<file path="src/rtl/cntseq_pkg.sv">
// Shared types and defaults for the counter run-control sequencer.
// cntseq_state_t : sequencer state (IDLE, RUN, HOLD, DONE)
// CNTSEQ_N_DEF   : default prescaler width (one tick per 2^N clk cycles)
// CNTSEQ_W_DEF   : default count register width
package cntseq_pkg;
    typedef enum logic [1:0] {
        IDLE = 2'd0,
        RUN  = 2'd1,
        HOLD = 2'd2,
        DONE = 2'd3
    } cntseq_state_t;

    localparam int CNTSEQ_N_DEF = 21;
    localparam int CNTSEQ_W_DEF = 8;
endpackage

</file>
<file path="src/rtl/tick_gen.sv">
// N-bit prescaler producing a count-enable tick without a derived clock.
// Ports:
//   clk  - system clock
//   rst  - synchronous active-high reset
//   en   - advance the prescaler (must come from registered state)
//   clr  - force the prescaler to zero on the next edge (wins over en)
//   tick - high while enabled and the prescaler sits at 2^N-1
module tick_gen
    import cntseq_pkg::*;
#(
    parameter int N = CNTSEQ_N_DEF
) (
    input  logic clk,
    input  logic rst,
    input  logic en,
    input  logic clr,
    output logic tick
);
    logic [N-1:0] cnt;

    always_ff @(posedge clk) begin
        if (rst)
            cnt <= '0;
        else if (clr)
            cnt <= '0;
        else if (en)
            cnt <= cnt + 1'b1;
    end

    // Decoded from the registered count and the caller's registered enable,
    // so no input reaches tick combinationally.
    assign tick = en & (&cnt);
endmodule

</file>
<file path="src/rtl/counter_seq.sv">
// Run-control sequencer for the display counter: prescaler tick, count
// register and start/stop/pause/load command handling, one-shot or
// auto-reload against a live limit.
// Optional feature macro: CNTSEQ_DOWN_EN adds the dir port (latched at start)
// for down counting; without it the counter only counts up.
// Ports:
//   clk, rst     - clock, synchronous active-high reset
//   start        - start from IDLE, restart (from reload value) in DONE
//   stop         - abort to IDLE, prescaler cleared, data kept
//   pause        - level, freezes a running count (RUN -> HOLD)
//   load         - load load_val into data and reload value (IDLE/DONE only)
//   load_val     - value for load
//   limit        - terminal count, sampled live
//   auto_reload  - 1: reload and continue at terminal, 0: one-shot
//   dir          - (CNTSEQ_DOWN_EN only) 0 up, 1 down
//   data         - count register
//   tick         - one-cycle pulse on each prescaler rollover in RUN
//   busy         - high in RUN or HOLD
//   done         - one-cycle pulse alongside the post-terminal data value
module counter_seq
    import cntseq_pkg::*;
#(
    parameter int N = CNTSEQ_N_DEF,
    parameter int W = CNTSEQ_W_DEF
) (
    input  logic         clk,
    input  logic         rst,
    input  logic         start,
    input  logic         stop,
    input  logic         pause,
    input  logic         load,
    input  logic [W-1:0] load_val,
    input  logic [W-1:0] limit,
    input  logic         auto_reload,
`ifdef CNTSEQ_DOWN_EN
    input  logic         dir,
`endif
    output logic [W-1:0] data,
    output logic         tick,
    output logic         busy,
    output logic         done
);
    cntseq_state_t state;
    logic [W-1:0]  reload_q;
    logic [W-1:0]  data_next_step;
    logic          start_ok;
    logic          pres_clr;
    logic          at_limit;

`ifdef CNTSEQ_DOWN_EN
    logic dir_q;
    assign data_next_step = dir_q ? data - 1'b1 : data + 1'b1;
`else
    assign data_next_step = data + 1'b1;
`endif

    // A start only counts when nothing of higher priority is present.
    assign start_ok = start & ~stop & ~load & ((state == IDLE) | (state == DONE));
    assign pres_clr = stop | start_ok;
    assign at_limit = (data == limit);

    tick_gen #(.N(N)) u_tick_gen (
        .clk  (clk),
        .rst  (rst),
        .en   (state == RUN),
        .clr  (pres_clr),
        .tick (tick)
    );

    always_ff @(posedge clk) begin
        if (rst) begin
            state    <= IDLE;
            data     <= '0;
            reload_q <= '0;
            done     <= 1'b0;
`ifdef CNTSEQ_DOWN_EN
            dir_q    <= 1'b0;
`endif
        end else begin
            done <= 1'b0;
            if (stop) begin
                state <= IDLE;
            end else begin
                case (state)
                    IDLE, DONE: begin
                        if (load) begin
                            data     <= load_val;
                            reload_q <= load_val;
                        end else if (start) begin
                            state <= RUN;
                            if (state == DONE)
                                data <= reload_q;
`ifdef CNTSEQ_DOWN_EN
                            dir_q <= dir;
`endif
                        end
                    end
                    RUN: begin
                        // A tick in the pause cycle is still honoured; the
                        // one-shot terminal takes precedence over HOLD.
                        if (pause)
                            state <= HOLD;
                        if (tick) begin
                            if (at_limit) begin
                                done <= 1'b1;
                                if (auto_reload)
                                    data <= reload_q;
                                else
                                    state <= DONE;
                            end else begin
                                data <= data_next_step;
                            end
                        end
                    end
                    HOLD: begin
                        if (!pause)
                            state <= RUN;
                    end
                    default: state <= IDLE;
                endcase
            end
        end
    end

    assign busy = (state == RUN) | (state == HOLD);
endmodule

</file>
<file path="config.mk">
export PLATFORM = asap7
export DESIGN_NAME = counter_seq
export DESIGN_NICKNAME = d
export VERILOG_FILES = /design/src/rtl/cntseq_pkg.sv /design/src/rtl/tick_gen.sv /design/src/rtl/counter_seq.sv
export SDC_FILE = /design/constraint.sdc
export NUM_CORES = 1
export LEC_CHECK = 0
export ABC_CLOCK_PERIOD_IN_PS = 890
export BUFFER_PORTS_ARGS = -buffer_cell BUFx2_ASAP7_75t_R
export CORE_ASPECT_RATIO = 1.5
export CORE_MARGIN = 1
export CORE_UTILIZATION = 48
export CORNER = WC
export CTS_BUF_LIST = BUFx16f_ASAP7_75t_R
export CTS_CLUSTER_SIZE = 40
export DETAILED_ROUTE_END_ITERATION = 10
export GPL_TIMING_DRIVEN = 0
export PLACE_DENSITY = 0.68
export SLEW_MARGIN = 20
export SYNTH_ARGS = -nofsm -noshare
export SYNTH_HDL_FRONTEND = slang
export SYNTH_HIERARCHICAL = 1
export SYNTH_MINIMUM_KEEP_SIZE = 0
export SYNTH_SLANG_ARGS = --single-unit
</file>
<file path="constraint.sdc">
# times in ps, capacitances in fF
create_clock -name clk -period 890 [get_ports clk]
set_clock_uncertainty 5 [all_clocks]
set_input_delay 133.5 -clock clk [delete_from_list [all_inputs] [get_ports clk]]
set_output_delay 133.5 -clock clk [all_outputs]
set_load 2 [all_outputs]
</file>
==> flow_metrics.py, run 1 <==
metrics = {
    "setup_path": {
        "cp_max_fo": 9,
        "crit_path_start": "state[0]",
        "r2r_end": "data[6]",
        "critPathCaptureType": "output pin",
        "timing.rr.start": "state[0]",
        "worst_setup_path_start_kind": "register",
        "cp.required_ps": 752,
        "r2r_setup_slack_ps": 162,
        "arrival_ps": 595,
        "path_class": "reg2out",
        "reg2reg_depth": 12,
    },
    "final_layout": {
        "nets": 365,
        "final_layout_size_suffix_gt1_frac": 0.430,
        "fillerInstances": 425,
        "diodes": 0,
        "multiInputGateArea_um2": 21.5,
        "areaGrowthSynthToFinish_pct": 17.1,
        "seq_area_um2": 11.7,
    },
    "synthesis": {
        "synth-main-ff-cell": "DFFHQNx1",
        "synth_nets": 325,
        "ys_seq_elements": 40,
        "avgSynthCellArea_um2": 0.124,
        "synthesis.area_um2": 37.4,
        "ys.warnings.count": 33,
        "ys_types": 33,
        "ys_async_sr_fraction": 0,
        "synthCells": 302,
        "ys_seq_area_frac": 0.312,
    },
    "floorplanning": {
        "initial_core_util": 0.495,
        "core_region_area_um2": 75.6,
        "pin_count": 34,
        "std_cell_rows": 39,
        "die_w_um": 9.21,
        "die-area_um2": 118,
        "die_h_um": 12.8,
    },
    "cts": {
        "cts.sinks": 40,
        "cts_tree": "done",
        "insertion_delay_ps": 56,
        "cts_setup_buffers": 0,
        "cts_hold_buffers": 0,
        "cts_root_buf": "BUFx16f",
        "clkTransAtPathRegs_ps": 15,
        "cts_buffers": 5,
        "cts-htree-levels": 2,
        "cts_resized": 0,
        "clock_path_buffers": 2,
    },
    "worst_hold_path": {
        "whs_endpoint": "u_tick_gen/cnt[7]",
        "hold_path.class": "reg2reg",
        "min_from": "u_tick_gen/cnt[7]",
        "hold_depth": 1,
    },
    "power": {
        "vdd.ir_drop.worst_mv": 1.09,
        "clockPowerShare": 0.423,
        "powerDensity_nw_per_um2": 2540,
        "p_leak_nw": 541,
        "p_sw_mw": 0.0252,
        "share_comb_of_total_power": 0.168,
        "switching_share": 0.226,
        "p_int_mw": 0.0856,
        "seq_power_share": 0.410,
    },
    "timing": {
        "finalSetupViolCount": 0,
        "final.setup.tns_ps": 0,
        "slew_headroom": 0.648,
        "post-route-min-period_ps": 733,
        "period_share": 0.824,
        "hold_viol_final": 0,
        "slew_violations": 0,
        "tightest_slew_ps": 113,
        "rsz0062_at_grt": "false",
        "max_freq_mhz": 1360,
        "whs_ps": 74.0,
    },
    "route": {
        "vias": 2766,
        "wl_um": 716,
        "drtIter0Drc": 42,
        "drc": 0,
        "routed_via_density": 6.59,
        "wire_per_inst_um": 1.70,
        "dr.pass1.iters": 3,
        "ant_nets": 0,
    },
    "global_routing": {
        "grt_max_degree": 12,
        "gr-total-overflow": 0,
        "grt_pass1_vias": 2770,
        "track_usage": 0.0799,
        "grt_pass1_wl_um": 1230,
    },
    "placement": {
        "io_buffers": 33,
        "dp_hpwl_um": 568,
        "place.gp.congestion": 0.545,
    },
    "outcome": {
        "outcome": "finished clean",
    },
    "run": {
        "max-cap-violations": 0,
    },
}
[area by class of cell]
type,instances,share of cell area
Inverter,43,0.0433
Clock buffer,5,0.0366
Timing Repair Buffer,33,0.0549
Sequential cell,40,0.266
Tap cell,78,0.0519
Buffer,28,0.0539
Clock inverter,2,0.00233
Multi-Input combinational cell,191,0.491
[layout by cell type (no fill, tap or decap), types with 8 or more instances in the layout]
cell type   n
OR3x1      17
XNOR2x2    10
OA21x2      8
BUFx3       9
XOR2x2     12
INVx1      43
AO21x1     21
AND3x1      9
BUFx2      49
OA211x2    20
AND4x1      9
NAND2x1    15
NOR2x1     10
DFFHQNx1   40
AND5x1      9
[metrics by stage]
stage                     setup slack [ps]  cell area (um2)  power [mW]  cells   util
after floorplan                        206             37.4      0.0613    302      -
after global placement                 159             42.1      0.0653    413  0.557
after detailed placement               160             42.1      0.0654    413  0.557
after CTS                              156             43.8       0.112    420  0.579
after global routing                   124             43.8       0.114    420  0.579
final                                  157             43.8       0.111    420  0.579
[power groups by stage]
stage                     clock network, mW  registers, mW  logic (mW)
after global routing                 0.0490         0.0457      0.0197
after CTS                            0.0477         0.0457      0.0188
after global placement                    0         0.0466      0.0187
final                                0.0471         0.0456      0.0187
after detailed placement                  0         0.0467      0.0187
after floorplan                           0         0.0465      0.0148
[Yosys cell counts (5+ instances only)]
cell | count | share of area
INVx1 | 42 | 0.049
AND2x2 | 7 | 0.016
XNOR2x2 | 10 | 0.043
DFFHQNx1 | 40 | 0.31
AND3x1 | 9 | 0.021
AND5x1 | 9 | 0.028
BUFx2 | 16 | 0.031
NAND2x1 | 15 | 0.035
OR3x1 | 17 | 0.040
XOR2x2 | 12 | 0.051
NOR2x1 | 10 | 0.023
OR5x1 | 7 | 0.022
AND4x1 | 9 | 0.025
AO222x2 | 7 | 0.033
AO21x1 | 21 | 0.049
OR4x1 | 5 | 0.014
BUFx3 | 9 | 0.021
OA21x2 | 8 | 0.022
OAI21x1 | 5 | 0.016
OA211x2 | 20 | 0.062
OR2x2 | 7 | 0.016
[flip-flops by register name (all words and copies together), names as in the netlist]
signal	flops
data	8
done	1
reload_q	8
state	2
u_tick_gen/cnt	21
[cells by family (layout without fill, tap and decap cells)]
logic type / after synthesis / in the layout / share of synthesized area
and+or+nand+nor: 99 / 99 / 0.254
buffers and inverters: 71 / 111 / 0.114
AOI/OAI and AO/OA: 68 / 68 / 0.217
DFF: 40 / 40 / 0.312
xor gates and xnor gates: 24 / 24 / 0.104
[layer usage]
metal	track usage	vias up	routed length, um
M7	0	-	0
M6	0	0	0
M5	0.0302	0	28
M4	0.0236	30	38
M3	0.181	119	395
M2	0.151	1481	253
M1	-	1136	-
[critical path, cell delays in order, from the launching register on]
cell      delay, ps
DFFHQNx1        104
INVx1            50
NAND2x1          39
INVx1            67
INVx2            45
OR5x1            86
OR5x1            75
INVx1            30
BUFx2            41
[worst max path at each step]
| stage | endpoint | slack, ps | depth (start not counted) |
|---|---|---|---|
| final | tick | 157 | 8 |
| after global routing | tick | 124 | 8 |
| after CTS | tick | 156 | 8 |
| after detailed placement | data[6] | 160 | 12 |
| after global placement | data[6] | 159 | 12 |
| after floorplan | data[6] | 206 | 12 |
Power figures use the tool's default switching activity.
==> inputs of run 2 (changes only) <==
Settings changed: ABC_CLOCK_PERIOD_IN_PS 890 to 610, PLACE_DENSITY 0.68 to 0.71.
Clock period 890 ps to 610 ps, I/O delays scaled along.
==> flow_metrics.py, run 2 (synthesis gave the netlist of run 1 again) <==
metrics = {
    "outcome": {
        "outcome": "finished clean",
    },
    "route": {
        "routed_via_density": 6.61,
        "drtIter0Drc": 26,
        "drc": 0,
        "vias": 2843,
        "wl_um": 720,
        "ant_nets": 0,
        "dr.pass1.iters": 3,
        "wire_per_inst_um": 1.67,
    },
    "power": {
        "powerDensity_nw_per_um2": 3630,
        "seq_power_share": 0.409,
        "p_int_mw": 0.125,
        "p_sw_mw": 0.0365,
        "post-layout-total-power_mw": 0.162,
        "clockPowerShare": 0.419,
        "switching_share": 0.225,
        "share_comb_of_total_power": 0.171,
        "p_leak_nw": 564,
        "vdd.ir_drop.worst_mv": 1.74,
    },
    "cts": {
        "clkTransAtPathRegs_ps": 15,
        "cts_tree": "done",
        "clock_path_buffers": 2,
        "cts-htree-levels": 2,
        "cts.sinks": 40,
        "cts_buffers": 5,
        "insertion_delay_ps": 56,
        "cts_root_buf": "BUFx16f",
    },
    "final_layout": {
        "largest_reg_flops": 21,
        "final_layout_size_suffix_gt1_frac": 0.457,
        "areaGrowthSynthToFinish_pct": 19.4,
        "top_register": "u_tick_gen/cnt",
        "layout_common_cells": "BUFx2, INVx1, DFFHQNx1, AO21x1, OA211x2",
        "fillerInstances": 447,
        "nets": 375,
        "top_regs": "u_tick_gen/cnt: 21 flops, data: 8 flops, reload_q: 8 flops",
        "diodes": 0,
        "final_common_cell": "BUFx2",
    },
    "placement": {
        "place.gp.congestion": 0.527,
        "io_buffers": 33,
        "dp_hpwl_um": 564,
    },
    "timing": {
        "slew_violations": 0,
        "post-route-min-period_ps": 588,
        "tightest_slew_ps": 93.0,
        "finalSetupViolCount": 0,
        "period_share": 0.965,
        "slew_headroom": 0.709,
        "max_freq_mhz": 1700,
        "hold_viol_final": 0,
        "whs_ps": 72.8,
        "rsz0062_at_grt": "false",
    },
    "setup_path": {
        "worst_setup_path_start_kind": "register",
        "path_class": "reg2reg",
        "arrival_ps": 622,
        "cp.required_ps": 644,
        "critPathCaptureType": "register",
        "cp_max_fo": 9,
    },
    "floorplanning": {
        "pin_count": 34,
        "core_region_area_um2": 75.6,
        "die_h_um": 12.8,
        "die_w_um": 9.21,
        "initial_core_util": 0.495,
        "die-area_um2": 118,
        "std_cell_rows": 39,
    },
    "global_routing": {
        "grt_pass1_wl_um": 1190,
        "grt_max_degree": 12,
        "track_usage": 0.0764,
        "grt_pass1_vias": 2738,
        "gr-total-overflow": 0,
    },
    "worst_hold_path": {
        "hold_path.class": "reg2reg",
    },
    "run": {
        "max-cap-violations": 0,
    },
}
-- run 2: path summary, 6_finish.rpt --
kind | start | cells past startpoint | to | slack [ps]
hold / removal | u_tick_gen/cnt[7] | 1 | u_tick_gen/cnt[7] | 73
hold reg to reg | u_tick_gen/cnt[7] | 1 | u_tick_gen/cnt[7] | 73
setup reg to reg | state[0] | 12 | data[6] | 22
setup / recovery | state[0] | 12 | data[6] | 22
-- run 2: area by class of cell --
cell class	instances	area, um2	share of cell area
sequential	40	11.7	0.261
buffer	28	2.38	0.0532
multi-input combinational	191	21.6	0.482
tap	78	2.27	0.0509
clock buffer	5	1.60	0.0359
clock inverter	2	0.102	0.00228
inverter	43	1.98	0.0444
timing repair buffer	43	3.13	0.0701
-- run 2: metrics by stage --
stage | setup TNS, ps | setup slack [ps] | utilization | cells | cell area [um2]
after global routing | 0 | 6.22 | 0.591 | 430 | 44.7
after detailed placement | -162 | -33.4 | 0.559 | 413 | 42.2
after global placement | -154 | -33.2 | 0.559 | 413 | 42.2
after floorplan | 0 | 1.98 | - | 302 | 37.6
after CTS | 0 | 7.31 | 0.583 | 422 | 44.1
final | 0 | 21.6 | 0.591 | 430 | 44.7
-- run 2: worst max-delay path, stage by stage, from the launching register on --
cell and delay, ps:
DFFHQNx1 84, INVx2 32, NAND2x2 28, INVx4 24
INVx3 21, OR5x1 82, OR5x1 80, INVx2 22
OA211x2 41, BUFx3 40, AND4x1 48, AO32x1 36
BUFx3 25
-- run 2: per-layer routing --
| metal | part of all wire | wire length (um) | GRT usage | vias to the layer above |
|---|---|---|---|---|
| M7 | 0 | 0 | 0 | - |
| M6 | 0 | 0 | 0 | 0 |
| M5 | 0.026 | 19 | 0.0217 | 0 |
| M4 | 0.058 | 42 | 0.0168 | 25 |
| M3 | 0.57 | 409 | 0.181 | 139 |
| M2 | 0.35 | 249 | 0.147 | 1523 |
| M1 | - | - | - | 1156 |
-- run 2: power by group through the flow --
| stage | sequential [mW] | combinational, mW | clock (mW) |
|---|---|---|---|
| 2_1_floorplan | 0.0677 | 0.0216 | 0 |
| 4_1_cts | 0.0665 | 0.0276 | 0.0685 |
| 3_5_place_dp | 0.0680 | 0.0273 | 0 |
| 5_1_grt | 0.0666 | 0.0293 | 0.0705 |
| 3_3_place_gp | 0.0680 | 0.0272 | 0 |
| 6_report | 0.0664 | 0.0278 | 0.0681 |
-- run 2: timing repair --
item	4_1_cts	5_1_grt
endpoints found under the setup margin	9	6
gates resized for setup	0	2
hold buffers	0	0
hold endpoints to repair	0	0
pin swaps	0	2
setup buffers	2	8
==> inputs of run 3 (changes only) <==
--- a/config.mk
+++ b/config.mk
@@ -7,5 +7,5 @@
 export LEC_CHECK = 0
 export ABC_CLOCK_PERIOD_IN_PS = 610
-export BUFFER_PORTS_ARGS = -buffer_cell BUFx2_ASAP7_75t_R
+export BUFFER_PORTS_ARGS = -buffer_cell BUFx4_ASAP7_75t_R
 export CORE_ASPECT_RATIO = 1.5
 export CORE_MARGIN = 1
==> constraint.sdc (replaced) <==
# times in ps, capacitances in fF
create_clock -name clk -period 610 [get_ports clk]
set_clock_uncertainty 5 [all_clocks]
set_input_delay 30.5 -clock clk [delete_from_list [all_inputs] [get_ports clk]]
set_output_delay 30.5 -clock clk [all_outputs]
set_load 2 [all_outputs]
==> flow_metrics.py, run 3 (synthesis gave the netlist of run 1 again) <==
metrics = {
    "worst_hold_path": {
        "hold_path.class": "in2reg",
        "whs_endpoint": "u_tick_gen/cnt[20]",
        "hold_depth": 3,
        "min_from": "rst",
    },
    "cts": {
        "insertion_delay_ps": 56,
        "cts-htree-levels": 2,
        "cts_root_buf": "BUFx16f",
        "cts_tree": "done",
        "cts.sinks": 40,
        "clock_path_buffers": 2,
        "clkTransAtPathRegs_ps": 15,
        "cts_buffers": 5,
        "cts_hold_buffers": 0,
    },
    "final_layout": {
        "nets": 376,
        "postLayoutCoreUtil": 0.606,
        "fillerInstances": 429,
        "final_common_cell": "DFFHQNx1",
        "post-route-cell-area_um2": 45.8,
        "seq_area_um2": 11.7,
        "diodes": 0,
        "fin_cells": 432,
        "final_layout_size_suffix_gt1_frac": 0.463,
        "areaGrowthSynthToFinish_pct": 22.4,
        "multiInputGateArea_um2": 21.6,
        "layout_common_cells": "DFFHQNx1, INVx1, BUFx4, BUFx2, AO21x1",
        "top_register": "u_tick_gen/cnt",
        "top_regs": "u_tick_gen/cnt: 21 flops, data: 8 flops, reload_q: 8 flops",
        "largest_reg_flops": 21,
    },
    "setup_path": {
        "cp_slowest_cell": "DFFHQNx1",
        "r2r_end": "data[6]",
        "critPathMaxStageDelay_ps": 106,
        "cp_num_buf_inv": 5,
        "reg2reg_depth": 11,
        "timing.rr.start": "state[1]",
        "cp_max_fo": 9,
        "path_cells": "NAND2x2, INVx4, INVx2, OR5x1, OR5x1, INVx2, OA211x2, BUFx3, AND4x1, AO32x1, BUFx3",
        "critPathCaptureType": "register",
        "r2r_setup_slack_ps": 25,
        "cp.required_ps": 645,
        "crit_family": "simple AND/OR/NAND/NOR gates",
        "arrival_ps": 620,
        "worst_setup_path_start_kind": "register",
        "path_class": "reg2reg",
    },
    "route": {
        "routed_via_density": 6.49,
        "drtIter0Drc": 37,
        "dr.pass1.iters": 3,
        "wire_per_inst_um": 1.70,
        "vias": 2804,
        "m2_length_um": 252,
        "m4_length_um": 40,
        "ant_nets": 0,
        "wl_m3_um": 414,
        "drc": 0,
        "wl_um": 733,
    },
    "power": {
        "post-layout-total-power_mw": 0.166,
        "p_leak_nw": 599,
        "vdd.ir_drop.worst_mv": 1.31,
        "powerDensity_nw_per_um2": 3630,
    },
    "timing": {
        "post-route-min-period_ps": 585,
        "slew_headroom": 0.692,
        "period_share": 0.959,
        "tightest_slew_ps": 98.5,
        "slew_violations": 0,
        "rsz0062_at_grt": "false",
        "finalSetupViolCount": 0,
        "hold_viol_final": 0,
        "max_freq_mhz": 1710,
    },
    "floorplanning": {
        "std_cell_rows": 39,
        "pin_count": 34,
        "die_h_um": 12.8,
        "core_region_area_um2": 75.6,
        "initial_core_util": 0.495,
        "die_w_um": 9.21,
        "die-area_um2": 118,
    },
    "outcome": {
        "outcome": "finished clean",
    },
    "placement": {
        "numPlacedInstances": 413,
        "dp_hpwl_um": 575,
        "place.gp.congestion": 0.533,
        "place_area_um2": 43.2,
        "io_buffers": 33,
    },
    "global_routing": {
        "grt_pass1_wl_um": 1200,
        "track_usage": 0.0784,
        "grt_max_degree": 13,
        "grt_pass1_vias": 2718,
        "gr-total-overflow": 0,
    },
    "run": {
        "max-cap-violations": 0,
    },
}
==> run 3: cell types whose count changed in the layout (fill, tap and decap cells not counted) <==
cell / delta
BUFx4: +33
INVx1: -1
BUFx2: -32
INVx2: +2
==> run 3: routing by layer <==
layer	track usage	share of wire	vias up
M7	0	0	-
M6	0	0	0
M5	0.0292	0.035	0
M4	0.0236	0.055	27
M3	0.184	0.56	116
M2	0.141	0.34	1503
M1	-	-	1158
==> run 3: power by group <==
| part | switching (mW) | leakage [nW] | internal, mW |
|---|---|---|---|
| registers | 0.00205 | 104 | 0.0643 |
| clock network | 0.0251 | 37.8 | 0.0453 |
| logic | 0.0111 | 457 | 0.0180 |
==> run 3: cell type report <==
class,count,area share
tap,78,0.0496
sequential,40,0.255
inverter,43,0.0430
clock inverter,3,0.00414
multi-input combinational,191,0.471
buffer,28,0.0519
clock buffer,5,0.0350
timing repair buffer,44,0.0910
==> run 3: worst max path at each step <==
stage,slack (ps),endpoint,depth (start not counted),from
finish,25,data[6],11,state[1]
floorplan,2,data[6],12,state[0]
CTS,0.8,data[6],11,state[1]
global placement,-33,data[6],12,state[0]
detailed placement,-32,data[6],12,state[0]
global route,7,data[6],12,state[0]
==> run 3: timing repair <==
| action | CTS | global route |
|---|---|---|
| endpoints found under the setup margin | 8 | 8 |
| gates resized for setup | 0 | 1 |
| setup buffers | 1 | 10 |
| hold endpoints to repair | 0 | 0 |
| pin swaps | 0 | 2 |
==> run 3: tightest hold or removal path: cells and delay by family <==
family | cells | cell delay [ps]
buffers and inverters | 1 | 32
AOI/OAI and AO/OA | 1 | 13
and+or+nand+nor | 1 | 26
==> run 3: through the flow <==
stage / setup WS [ps] / hold slack (ps) / TNS, ps
2_1_floorplan: 1.98 / 42.5 / 0
3_3_place_gp: -33.0 / 72.9 / -155
3_5_place_dp: -31.6 / 74.3 / -146
4_1_cts: 0.811 / 24.0 / 0
5_1_grt: 6.58 / 24.1 / 0
6_report: 25.2 / 23.8 / 0
